--- src/rtl/toffoli_seq_if.sv ---
// toffoli_seq_if: programming, start and result signals of the sequenced Toffoli engine.
interface toffoli_seq_if #(
   parameter int WIDTH = 8,
   parameter int DEPTH = 16
);
   localparam int IW = $clog2(WIDTH);
   localparam int AW = $clog2(DEPTH);
   localparam int GW = 2 + 3 * IW;
   logic prog_we;
   logic [AW-1:0] prog_addr;
   logic [GW-1:0] prog_data;
   logic [AW:0] prog_len;
   logic start;
   logic dir;
   logic [WIDTH-1:0] data_in;
   logic busy;
   logic done;
   logic [WIDTH-1:0] data_out;
   modport master (
      output prog_we, prog_addr, prog_data, prog_len, start, dir, data_in,
      input  busy, done, data_out
   );
   modport slave (
      input  prog_we, prog_addr, prog_data, prog_len, start, dir, data_in,
      output busy, done, data_out
   );
endinterface

--- src/rtl/toffoli_seq.sv ---
// toffoli_seq: applies a stored NOT/CNOT/CCNOT list one gate per clock, forward or reverse.
// Define TOFF_SEQ_ILLEGAL_EN to add the sticky illegal_o flag for aliased/out-of-range gates.
module toffoli_seq #(
   parameter int WIDTH = 8,
   parameter int DEPTH = 16
) (
   input  logic clk,
   input  logic rst,
`ifdef TOFF_SEQ_ILLEGAL_EN
   output logic illegal_o,
`endif
   toffoli_seq_if.slave bus
);
   localparam int IW = $clog2(WIDTH);
   localparam int AW = $clog2(DEPTH);
   localparam int GW = 2 + 3 * IW;
   typedef enum logic [1:0] {IDLE, RUN, DONE} state_t;
   state_t state_q;
   logic [GW-1:0] mem_q [DEPTH];
   logic [WIDTH-1:0] s_q, s_d, dout_q;
   logic [AW-1:0] ptr_q;
   logic [AW:0] rem_q, len;
   logic dir_q, busy_q, done_q, bad, nop, flip;
   logic [1:0] ty;
   logic [IW-1:0] t, b, a;

   // Aliased targets would break self-inverse behaviour, so they degrade to NOP.
   always_comb begin
      {ty, t, b, a} = mem_q[ptr_q];
      bad = ty != 2'b11 && (t == a || (ty == 2'b10 && t == b) ||
            int'(t) >= WIDTH || int'(a) >= WIDTH || int'(b) >= WIDTH);
      nop = ty == 2'b11 || bad;
      flip = ty == 2'b00 ? 1'b1 : ty == 2'b01 ? s_q[a] : s_q[a] & s_q[b];
      s_d = s_q;
      if (!nop) s_d[t] = s_q[t] ^ flip;
      len = bus.prog_len > (AW+1)'(DEPTH) ? (AW+1)'(DEPTH) : bus.prog_len;
   end

   always_ff @(posedge clk)
      if (state_q == IDLE && bus.prog_we) mem_q[bus.prog_addr] <= bus.prog_data;

   // A zero-length run spends two cycles in DONE so done still lands after E1.
   always_ff @(posedge clk or posedge rst)
      if (rst) begin
         state_q <= IDLE;
         s_q <= '0;
         ptr_q <= '0;
         rem_q <= '0;
         dir_q <= 1'b0;
         busy_q <= 1'b0;
         done_q <= 1'b0;
         dout_q <= '0;
      end else begin
         case (state_q)
            IDLE: if (bus.start) begin
               s_q <= bus.data_in;
               dir_q <= bus.dir;
               ptr_q <= bus.dir ? AW'(len - 1'b1) : '0;
               rem_q <= len;
               busy_q <= 1'b1;
               state_q <= len == '0 ? DONE : RUN;
            end
            RUN: begin
               s_q <= s_d;
               ptr_q <= dir_q ? ptr_q - 1'b1 : ptr_q + 1'b1;
               rem_q <= rem_q - 1'b1;
               if (rem_q == (AW+1)'(1)) begin
                  state_q <= DONE;
                  done_q <= 1'b1;
                  dout_q <= s_d;
               end
            end
            default: if (done_q) begin
               done_q <= 1'b0;
               busy_q <= 1'b0;
               state_q <= IDLE;
            end else begin
               done_q <= 1'b1;
               dout_q <= s_q;
            end
         endcase
      end

`ifdef TOFF_SEQ_ILLEGAL_EN
   logic illegal_q;
   always_ff @(posedge clk or posedge rst)
      if (rst) illegal_q <= 1'b0;
      else if (state_q == IDLE && bus.start) illegal_q <= 1'b0;
      else if (state_q == RUN && bad) illegal_q <= 1'b1;
   assign illegal_o = illegal_q;
`endif

   assign bus.busy = busy_q;
   assign bus.done = done_q;
   assign bus.data_out = dout_q;
endmodule

--- src/flat_wrapper.sv ---
// flat-port wrapper written by rule: the top's interface ports become plain ports
module toffoli_seq_flat 
#(
   parameter int WIDTH = 8,
   parameter int DEPTH = 16
)
  (clk, rst, bus_prog_we, bus_prog_addr, bus_prog_data, bus_prog_len, bus_start, bus_dir, bus_data_in, bus_busy, bus_done, bus_data_out);
  toffoli_seq_if #(.WIDTH(WIDTH), .DEPTH(DEPTH)) bus_i ();
  input  logic clk;
  input  logic rst;
  input wire logic [$bits(bus_i.prog_we)-1:0] bus_prog_we;
  input wire logic [$bits(bus_i.prog_addr)-1:0] bus_prog_addr;
  input wire logic [$bits(bus_i.prog_data)-1:0] bus_prog_data;
  input wire logic [$bits(bus_i.prog_len)-1:0] bus_prog_len;
  input wire logic [$bits(bus_i.start)-1:0] bus_start;
  input wire logic [$bits(bus_i.dir)-1:0] bus_dir;
  input wire logic [$bits(bus_i.data_in)-1:0] bus_data_in;
  output wire logic [$bits(bus_i.busy)-1:0] bus_busy;
  output wire logic [$bits(bus_i.done)-1:0] bus_done;
  output wire logic [$bits(bus_i.data_out)-1:0] bus_data_out;
  assign bus_i.prog_we = bus_prog_we;
  assign bus_i.prog_addr = bus_prog_addr;
  assign bus_i.prog_data = bus_prog_data;
  assign bus_i.prog_len = bus_prog_len;
  assign bus_i.start = bus_start;
  assign bus_i.dir = bus_dir;
  assign bus_i.data_in = bus_data_in;
  assign bus_busy = bus_i.busy;
  assign bus_done = bus_i.done;
  assign bus_data_out = bus_i.data_out;
  toffoli_seq #(.WIDTH(WIDTH), .DEPTH(DEPTH)) u_core (.clk(clk), .rst(rst), .bus(bus_i));
endmodule
--- config.mk ---
export PLATFORM = asap7
export DESIGN_NAME = toffoli_seq_flat
export DESIGN_NICKNAME = d
export VERILOG_FILES = /design/src/rtl/toffoli_seq_if.sv /design/src/rtl/toffoli_seq.sv /design/src/flat_wrapper.sv
export SDC_FILE = /design/constraint.sdc
export NUM_CORES = 1
export LEC_CHECK = 0
export BUFFER_PORTS_ARGS = -buffer_cell BUFx2_ASAP7_75t_R
export CAP_MARGIN = 20
export CORE_UTILIZATION = 45
export CORNER = TC
export CTS_BUF_LIST = BUFx4_ASAP7_75t_R BUFx8_ASAP7_75t_R BUFx16f_ASAP7_75t_R
export CTS_CLUSTER_DIAMETER = 15
export DETAILED_ROUTE_END_ITERATION = 8
export GPL_ROUTABILITY_DRIVEN = 0
export PLACE_DENSITY = 0.6
export SLEW_MARGIN = 10
export SYNTH_ARGS = -nofsm -noshare
export SYNTH_HDL_FRONTEND = slang
export SYNTH_SLANG_ARGS = --single-unit
--- constraint.sdc ---
# times in ps, capacitances in fF
create_clock -name clk -period 490 [get_ports clk]
set_input_delay 24.5 -clock clk [delete_from_list [all_inputs] [get_ports clk]]
set_output_delay 24.5 -clock clk [all_outputs]
set_load 1 [all_outputs]
==> metrics.txt, run 1 <==
CTS root buffer=BUFx4; Syn Area/Cell=~0.13 um^2; Clock Skews=8.312 ps; CTS tree=built; XOR/XNOR share of the synthesized area=0.009234; compound-cell area share of the yosys netlist=0.2796; part of the cycle the worst path needs=0.9864; I/O pin count=43; Remaining DRCs=0; CP max FO=28; commonest non-fill, non-tap cell in the layout=DFFHQNx1; Die Height=slightly above 20 um; Worst Path Required=567 ps; adder-cell share of the synthesized area=0.001306; via count=11,260; non-filler cells, final=1,500; Synth Register Bits=206; CP arrival=approximately 560 ps; main combinational cell family by area after synthesis=compound AO/OA/AOI/OAI gates; Core Rows=68; Ant. Diodes=0; Critical Path Source=u_core.ptr_q[1]$_DFFE_PP0P_; nature of the critical path endpoint=flop; flop2flop setup slack=between 6 and 7 ps; Routed WL=3649 um; Synth cell types=43; CP max stage cell=DFFASRHQNx1; Routed WL per cell=between 2 and 2.5 um; H-Tree Depth=1; Peak VDD IR=7.021 mV; Final Hold Viols=0; outcome=completed; worst path buffer plus inverter count=4; power per cell area=19,160 mW/mm^2; total power draw=0.003352 W; ys async rst share=0.1456; Reg2Reg Launch Point=u_core.ptr_q[1]$_DFFE_PP0P_; Num CTS Buffers=26; CP top delay family=simple AND/OR/NAND/NOR gates; hpwl dp=2393 um; DP Cell Count=1,378; Slew Limit Headroom=0.1733; Layout area overhead=11.91%; Pleak=141.7 nW; Top cell by count, worst path=BUFx3; Worst-Margin Slew=264.6 ps; Placement Setup Slack=12.48 ps; register area share after synthesis=0.4011; FF/Latch Area=62.69 um^2; FMAX=2069 MHz; critical path class=reg -> reg; CTS Buffer Depth=3; Tot GR Track Use=0.1006; most frequent cells in the layout=DFFHQNx1, AO21x1, NAND2x1; Initial DRT Pass Iterations=4; Hold Crit Class=in -> reg; Core Region=341.1 um^2; die area=~430 um^2; number of global-route vias before repair=around 10,000; YS warnings=1; clock slew seen by the registers of the worst setup and hold paths=17 ps; RSZ-0062 raised after global routing=true; critical path startpoint category=flop; largest net degree at the start of global routing=35; Slew Limit Fails=0; Initial Util=0.4583; clk sink count=206; synthesized instance count=1,220; Simple-Gate Fraction of Synth Area=0.2444; multi-input logic area=84.35 um^2; first-pass GRT wire length=~5500 um; vias per cell=7.507; largest stage delay on the critical path=approximately 59 ps; post-route ant nets=0; die width=around 21 um; minimum clock period=~480 ps; FILL cells=1,836; later-pin clock latency in the skew report=about 100 ps; # setup viols final=0; fraction of layout cells with a size suffix above 1=0.3563; Final Net Count=1,378; worst-path cell chain=BUFx6f, INVx1, BUFx3, OA211x2, OR3x1, NAND3x2, AND2x4, XNOR2x2, OA31x2, BUFx3, NAND2x2, AO221x1, AO21x2; initial DRC count=222; worst hold start=bus_prog_data[8]; post-synthesis cell area=156.3 um^2; max-cap violations=0; final worst slack=around 6.7 ps; # port buffers=42; dominant synthesized flop cell=DFFHQNx1; remaining global-route overflow=0
## worst paths after layout
kind / end / depth (start not counted)
max in group asynchronous: u_core.s_q[4]$_DFFE_PP0P_ / 3
worst min register to register: u_core.mem_q[9][7]$_DFFE_PP_ / 1
worst max register to register: u_core.s_q[4]$_DFFE_PP0P_ / 13
worst min-delay path: u_core.mem_q[6][8]$_DFFE_PP_ / 5
min in group asynchronous: u_core.ptr_q[1]$_DFFE_PP0P_ / 3
worst max-delay path: u_core.s_q[4]$_DFFE_PP0P_ / 13
## per-stage QoR
step | setup TNS (ps) | utilization | area, um^2 | hold slack [ps]
5_1_grt | -2.561 | 0.5129 | 174.9 | 0.1643
3_3_place_gp | 0 | 0.4739 | 161.6 | 53.01
4_1_cts | 0 | 0.5089 | 173.6 | 0.8396
2_1_floorplan | 0 | - | 157.6 | 30.61
3_5_place_dp | 0 | 0.4739 | 161.6 | 54.00
6_report | 0 | 0.5129 | 174.9 | 3.881
## power breakdown
part / leakage (nW) / switching (W) / internal, W
Clock: 9.30 / 0.000183 / 0.000264
Combinational: 87.4 / 0.000859 / 0.000910
Sequential: 44.9 / 0.000187 / 0.000951
Total: 142 / 0.00123 / 0.00212
## cell type report
type,count,area share
multi-input cells,854,0.4822
flip-flops and latches,206,0.3584
repair buffers,151,0.07001
clock buffers,45,0.03917
well taps,136,0.02267
inverters,75,0.01884
tie cells,30,0.007501
clock inverters,3,0.001250
## synthesized netlist by cell type, types with 26 or more instances
library cell  instances  area (um^2)
AND2x2               77        6.736
AND3x1               68        5.949
AO21x1              156        13.65
BUFx2                74        5.395
DFFASRHQNx1          30        11.37
DFFHQNx1            176        51.32
INVx1                75        3.281
NAND2x1             146        12.77
NOR2x1               96        8.398
OA211x2              42        4.899
OA21x2              118        12.04
OR3x1                26        2.274
## per-layer routing
metal / vias to the layer above / global-route usage / wire [um]
M1: 4408 / - / -
M2: 6324 / 0.2538 / 1582
M3: 484 / 0.2045 / 1756
M4: 42 / 0.01679 / 261
M5: 2 / 0.01220 / 48
M6: 0 / 0 / 0
M7: - / 0 / 0
## cell families (layout without fill, tap and decap cells)
logic type,after synthesis,in the layout
compound gates,411,412
fa+ha+maj,1,1
buf+inv,160,274
simple gates,432,432
other cells,1,30
xor+xnor,9,9
flops,206,206
## repair_timing
| item | CTS | global route |
|---|---|---|
| setup endpoints to repair | 0 | 14 |
| hold buffers | 67 | 1 |
| gates resized for setup | 0 | 12 |
| hold endpoints to repair | 227 | 1 |
| setup buffers | 0 | 5 |
## registers in the layout, indices dropped and copies added, names as in the netlist
register	flops
u_core.state_q	2
u_core.dir_q	1
u_core.bus.busy	1
u_core.rem_q	5
u_core.bus.data_out	8
u_core.s_q	8
u_core.bus.done	1
u_core.ptr_q	4
u_core.mem_q	176
## worst register-to-register path: cells and delay by family (launching register included)
| family | cells | stage delay, ps |
|---|---|---|
| compound gates | 4 | 122 |
| xor+xnor | 1 | 40 |
| buf+inv | 4 | 117 |
| flops | 1 | 59 |
| simple gates | 4 | 123 |
Power figures use the tool's default switching activity.
==> run 2, diff against run 1 <==
CORE_ASPECT_RATIO = 1.2   (was default)
==> metrics.txt, run 2 (synthesis results as in run 1) <==
worst-path cell chain=BUFx6f, AND2x2, BUFx3, OA211x2, AO21x1, AO221x1, OA21x2, AO21x1, OA31x2, NAND2x1, AO221x1, AO21x2; Peak VDD IR=5.781 mV (-18%); hpwl dp=2440 um (+2.0%); Worst Path Required=567 ps (about the same); Hold WS=5.602 ps (+1.721 ps); critical path startpoint category=flop; part of the cycle the worst path needs=0.9967 (+0.01037); flop2flop setup slack=2 ps (-5 ps); I/O pin count=43 (unchanged); later-pin clock latency in the skew report=99 ps (-2 ps); largest stage delay on the critical path=71 ps (+13 ps); Initial Util=0.4552 (-0.003075); FMAX=2048 MHz (-1.0%); first-pass GRT wire length=5641 um (+2.1%); Psw=0.001206 W (-1.8%); remaining global-route overflow=0 (unchanged); worst hold start=bus_start; Slew Limit Fails=0 (unchanged); power per cell area=18,810 mW/mm^2 (-1.9%); largest net degree at the start of global routing=31 (-11%); max-cap violations=0 (unchanged); Routed WL=3635 um (-0.38%); Reg-to-Reg End=u_core.s_q[4]$_DFFE_PP0P_; Worst-Margin Slew=214.3 ps (-50.27 ps); Reg2Reg Launch Point=u_core.ptr_q[1]$_DFFE_PP0P_; commonest non-fill, non-tap cell in the layout=DFFHQNx1; DR WL M3=1826 um (+4.0%); CP arrival=565 ps (+5 ps); vias per cell=7.510 (about the same); combinational power share=0.528 (about the same); post-route ant nets=0 (unchanged); CP max FO=24 (-14%); Hold Crit Class=in -> reg; most frequent cells in the layout=DFFHQNx1, AO21x1, NAND2x1; Die Height=22.42 um (+8.6%); sw frac=0.3695 (+0.003222); die area=426.2 um^2 (about the same); Tot GR Track Use=0.1028 (+0.002139); Pleak=138.9 nW (-2.0%); post-CTS setup buffers=0 (unchanged); critical path class=reg -> reg; Initial DRT Pass Iterations=4 (unchanged); Final Net Count=1,374 (-0.29%); Slew Limit Headroom=0.3304 (+0.1571); Most flops, register=u_core.mem_q; WL M4=226 um (-13%); CTS tree=built; clock slew seen by the registers of the worst setup and hold paths=16 ps (about the same); number of global-route vias before repair=10,240 (+3.6%); outcome=completed; CP max stage cell=DFFASRHQNx1; via count=11,300 (+0.37%); clk sink count=206 (unchanged); non-filler cells, final=1,505 (+0.33%); Core Rows=75 (+10%); Remaining DRCs=0 (unchanged); nature of the critical path endpoint=flop; Layout area overhead=11.02%; setup TNS=0 ps (unchanged); Ant. Diodes=0 (unchanged); power share of the clock group=0.123 (-0.010); # port buffers=42 (unchanged); H-Tree Depth=1 (unchanged); CP endpoint=u_core.s_q[4]$_DFFE_PP0P_; Clock Skews=7.421 ps (-0.8916 ps); initial DRC count=234 (+5.4%); DP Cell Count=1,391 (+0.94%); max reg flops=176 (unchanged); Placed Area=161.8 um^2 (+0.13%); worst-case reg-to-reg path depth=12 (-1); wire length on M2=1492 um (-5.7%); RSZ-0062 raised after global routing=true; Routed WL per cell=2.415 um (-0.71%); Reg power frac=0.349 (+0.010); Num CTS Buffers=25 (-3.8%); CTS root buffer=BUFx4; Critical Path Source=u_core.ptr_q[1]$_DFFE_PP0P_; CTS Buffer Depth=3 (unchanged); Internal=0.002058 W (-3.1%); die width=19.01 um (-7.9%); # setup viols final=0 (unchanged); FILL cells=1,874 (+2.1%); post-route cell area=173.5 um^2 (-0.80%); fraction of layout cells with a size suffix above 1=0.3446 (-0.01166); Core Region=343.4 um^2 (+0.68%); total power draw=0.003264 W (-2.6%); minimum clock period=488.4 ps (+5.080 ps); Final Hold Viols=0 (unchanged)
## run 2: worst min path at each step
stage | endpoint | depth (start not counted)
after floorplan | u_core.mem_q[6][8]$_DFFE_PP_ | 2
after global placement | u_core.mem_q[9][7]$_DFFE_PP_ | 1
after detailed placement | u_core.mem_q[9][7]$_DFFE_PP_ | 1
after CTS | u_core.s_q[2]$_DFFE_PP0P_ | 5
after global routing | u_core.rem_q[3]$_DFFE_PP0P_ | 6
final | u_core.state_q[0]$_DFFE_PP0P_ | 5
## run 2: critical path: cells and delay by family (launching register included)
kind	cells	cell delay, ps
buffers and inverters	2	63
DFF	1	71
AOI/OAI and AO/OA	8	258
and+or+nand+nor	2	67
## run 2: layer usage
layer  global-route usage  vias up  part of all wire
M1                      -     4395                 -
M2                 0.2408     6375              0.41
M3                 0.2195      474              0.50
M4                0.01611       58             0.062
M5                0.02090        0             0.024
M6                      0        0                 0
M7                      0        -                 0
## run 2: what timing repair did
item	in CTS	in global routing
gates resized for setup	0	2
hold endpoints to repair	227	10
setup endpoints to repair	0	8
hold buffers	65	4
## run 2: per-stage QoR
stage	utilization	setup slack, ps
after floorplan	-	39.83
after detailed placement	0.4713	16.60
after global routing	0.5054	-3.238
final	0.5054	1.600
after global placement	0.4713	16.37
after CTS	0.5027	5.316
## run 2: layout make-up
cell class / count / area, um^2 / share of cell area
clock buffer: 39 / 5.876 / 0.03386
clock inverter: 3 / 0.1750 / 0.001008
inverter: 75 / 3.295 / 0.01899
multi-input combinational: 854 / 83.89 / 0.4834
sequential: 206 / 62.69 / 0.3613
tap: 150 / 4.374 / 0.02521
tie: 30 / 1.312 / 0.007562
timing repair buffer: 148 / 11.91 / 0.06864
## run 2: power by group through the flow
stage,Clock [W],Sequential (W),Combinational [W]
after global routing,0.000424,0.00116,0.00180
after detailed placement,0,0.00115,0.00168
after CTS,0.000407,0.00114,0.00170
final,0.000402,0.00114,0.00172
after global placement,0,0.00116,0.00167
after floorplan,0,0.00113,0.00149
==> run 3, diff against run 2 <==
--- a/config.mk
+++ b/config.mk
@@ -17,3 +17,3 @@
 export PLACE_DENSITY = 0.6
-export SLEW_MARGIN = 10
+export SLEW_MARGIN = 20
 export SYNTH_ARGS = -nofsm -noshare
==> constraint.sdc (replaced) <==
# times in ps, capacitances in fF
create_clock -name clk -period 490 [get_ports clk]
set_input_delay 0 -clock clk [delete_from_list [all_inputs] [get_ports clk]]
set_output_delay 0 -clock clk [all_outputs]
set_load 1 [all_outputs]
==> metrics.txt, run 3 (synthesis results as in run 1) <==
CP max FO=24 (unchanged); final core utilization=0.5151 (+0.009724); part of the cycle the worst path needs=0.9954 (-0.001367); largest stage delay on the critical path=71 ps (about the same); vias per cell=7.394 (-1.5%); worst-path cell chain=BUFx6f, AND2x2, BUFx3, OA211x2, AO21x1, AO221x1, OA21x2, AO21x1, OA31x2, NAND2x1, AO221x1, AO21x2; remaining global-route overflow=0 (unchanged); power per cell area=18,560 mW/mm^2 (-1.3%); Num CTS Buffers=25 (unchanged); outcome=completed; M2 Usage GRT=0.2394 (-0.001396); number of global-route vias before repair=10,560 (+3.2%); initial DRC count=207 (-12%); DR WL M3=1854 um (+1.5%); largest net degree at the start of global routing=27 (-13%); Clock Skews=6.884 ps (-0.5371 ps); WL M4=243 um (+7.5%); critical path startpoint category=flop; # port buffers=42 (unchanged); most frequent cells in the layout=DFFHQNx1, BUFx2, AO21x1; clock slew seen by the registers of the worst setup and hold paths=16 ps (about the same); combinational power share=0.535 (+0.007); non-filler cells, final=1,552 (+3.1%); Core Rows=75 (unchanged); fraction of layout cells with a size suffix above 1=0.3680 (+0.02340); Slew Limit Headroom=0.3436 (+0.01324); Layout area overhead=13.15%; Die Height=22.42 um (unchanged); Initial Util=0.4552 (unchanged); final worst slack=2.270 ps (+0.6697 ps); H-Tree Depth=1 (unchanged); CTS tree=built; Worst Path Required=567 ps (about the same); worst path buffer plus inverter count=2 (unchanged); post-route ant nets=0 (unchanged); FMAX=2050 MHz (+0.14%); CTS root buffer=BUFx4; Worst-Margin Slew=210.0 ps (-4.237 ps); CP max stage cell=DFFASRHQNx1; post-CTS setup buffers=0 (unchanged); commonest non-fill, non-tap cell in the layout=DFFHQNx1; Slew Limit Fails=0 (unchanged); die width=19.01 um (unchanged); I/O pin count=43 (unchanged); Internal=0.002071 W (+0.63%); busiest layer in global routing=M2; Initial DRT Pass Iterations=4 (unchanged); grt M3 use=0.2243 (+0.004773); via count=11,480 (+1.5%); nature of the critical path endpoint=flop; CP top delay family=compound AO/OA/AOI/OAI gates; max-cap violations=0 (unchanged); CTS Buffer Depth=3 (unchanged); FILL cells=1,859 (-0.80%); Most flops, register=u_core.mem_q; hpwl dp=2452 um (+0.50%); Final Hold Viols=0 (unchanged); Core Region=343.4 um^2 (unchanged); GR Layer Usage M4=0.01529 (-0.0008238); clk sink count=206 (unchanged); Tot GR Track Use=0.1028 (about the same); # setup viols final=0 (unchanged); Ant. Diodes=0 (unchanged); max reg flops=176 (unchanged); minimum clock period=487.7 ps (-0.6697 ps); Remaining DRCs=0 (unchanged); Reg power frac=0.347 (-0.002); die area=426.2 um^2 (unchanged); CP arrival=565 ps (about the same); Psw=0.001212 W (+0.49%); critical path class=reg -> reg; RSZ-0062 raised after global routing=true; first-pass GRT wire length=5667 um (+0.46%); sw frac=0.3692 (about the same); power share of the clock group=0.118 (-0.005); Routed WL=3638 um (about the same); wire length on M2=1473 um (-1.3%); later-pin clock latency in the skew report=99 ps (about the same); Final Net Count=1,424 (+3.6%); Hold Crit Class=in -> reg; DP Cell Count=1,393 (+0.14%); Placement Setup Slack=16.27 ps (-0.3305 ps); Routed WL per cell=2.344 um (-2.9%); Peak VDD IR=5.134 mV (-11%); Pleak=142.5 nW (+2.6%)
==> run 3: changes by cell type in the layout (fill, tap and decap cells not counted) <==
| cell | before | now |
|---|---|---|
| NAND2x2 | 2 | 3 |
| INVx3 | 1 | 0 |
| BUFx4 | 13 | 14 |
| BUFx8 | 26 | 24 |
| NAND2x1 | 144 | 143 |
| INVx1 | 75 | 74 |
| BUFx2 | 111 | 161 |
==> run 3: worst paths after layout <==
check / from / endpoint / slack [ps] / depth (start not counted)
max in group asynchronous: rst / u_core.s_q[0]$_DFFE_PP0P_ / 401 / 10
max reg2reg: u_core.ptr_q[1]$_DFFE_PP0P_ / u_core.s_q[3]$_DFFE_PP0P_ / 2 / 12
min reg2reg: u_core.bus.busy$_DFFE_PP0P_ / u_core.bus.busy$_DFFE_PP0P_ / 58 / 1
min: bus_prog_data[8] / u_core.mem_q[3][8]$_DFFE_PP_ / 4 / 5
min in group asynchronous: rst / u_core.rem_q[4]$_DFFE_PP0P_ / 5 / 8
max: u_core.ptr_q[1]$_DFFE_PP0P_ / u_core.s_q[3]$_DFFE_PP0P_ / 2 / 12
==> run 3: power by group through the flow <==
stage          Combinational (W)  Clock (W)  Sequential, W
6_report                 0.00176   0.000387        0.00114
5_1_grt                  0.00183   0.000407        0.00116
4_1_cts                  0.00173   0.000392        0.00114
3_5_place_dp             0.00168          0        0.00115
3_3_place_gp             0.00167          0        0.00116
2_1_floorplan            0.00149          0        0.00113
==> run 3: per-stage QoR <==
step                setup TNS, ps  power (W)  instance area (um^2)  hold WS (ps)
global route               -16.03   0.003395                 176.9        0.1616
detailed placement              0   0.002834                 162.1         16.90
floorplan                       0   0.002620                 157.6         6.111
CTS                             0   0.003259                 176.4        0.3361
finish                          0   0.003283                 176.9         3.578
global placement                0   0.002826                 161.8         32.47
==> run 3: layout make-up <==
class,instances,area (um^2),area share
clock buffers,38,5.628,0.03182
tie cells,30,1.312,0.007419
inverters,75,3.295,0.01863
clock inverters,1,0.05832,0.0003297
flip-flops and latches,206,62.69,0.3545
well taps,150,4.374,0.02473
multi-input cells,854,83.95,0.4747
repair buffers,198,15.56,0.08796
==> run 3: worst min-delay path, stage by stage <==
cell and delay (ps):
BUFx2 15, BUFx2 17, BUFx2 18, BUFx2 34, OA21x2 31
==> run 3: routing by layer <==
layer	share of wire	vias to the layer above
M2	0.40	6449
M3	0.51	471
M6	0	0
M1	-	4492
M7	0	-
M4	0.067	64
M5	0.018	0
==> run 3: what timing repair did <==
action	4_1_cts	5_1_grt
gates resized for setup	0	3
setup endpoints to repair	0	8
hold endpoints to repair	227	2
hold buffers	118	1
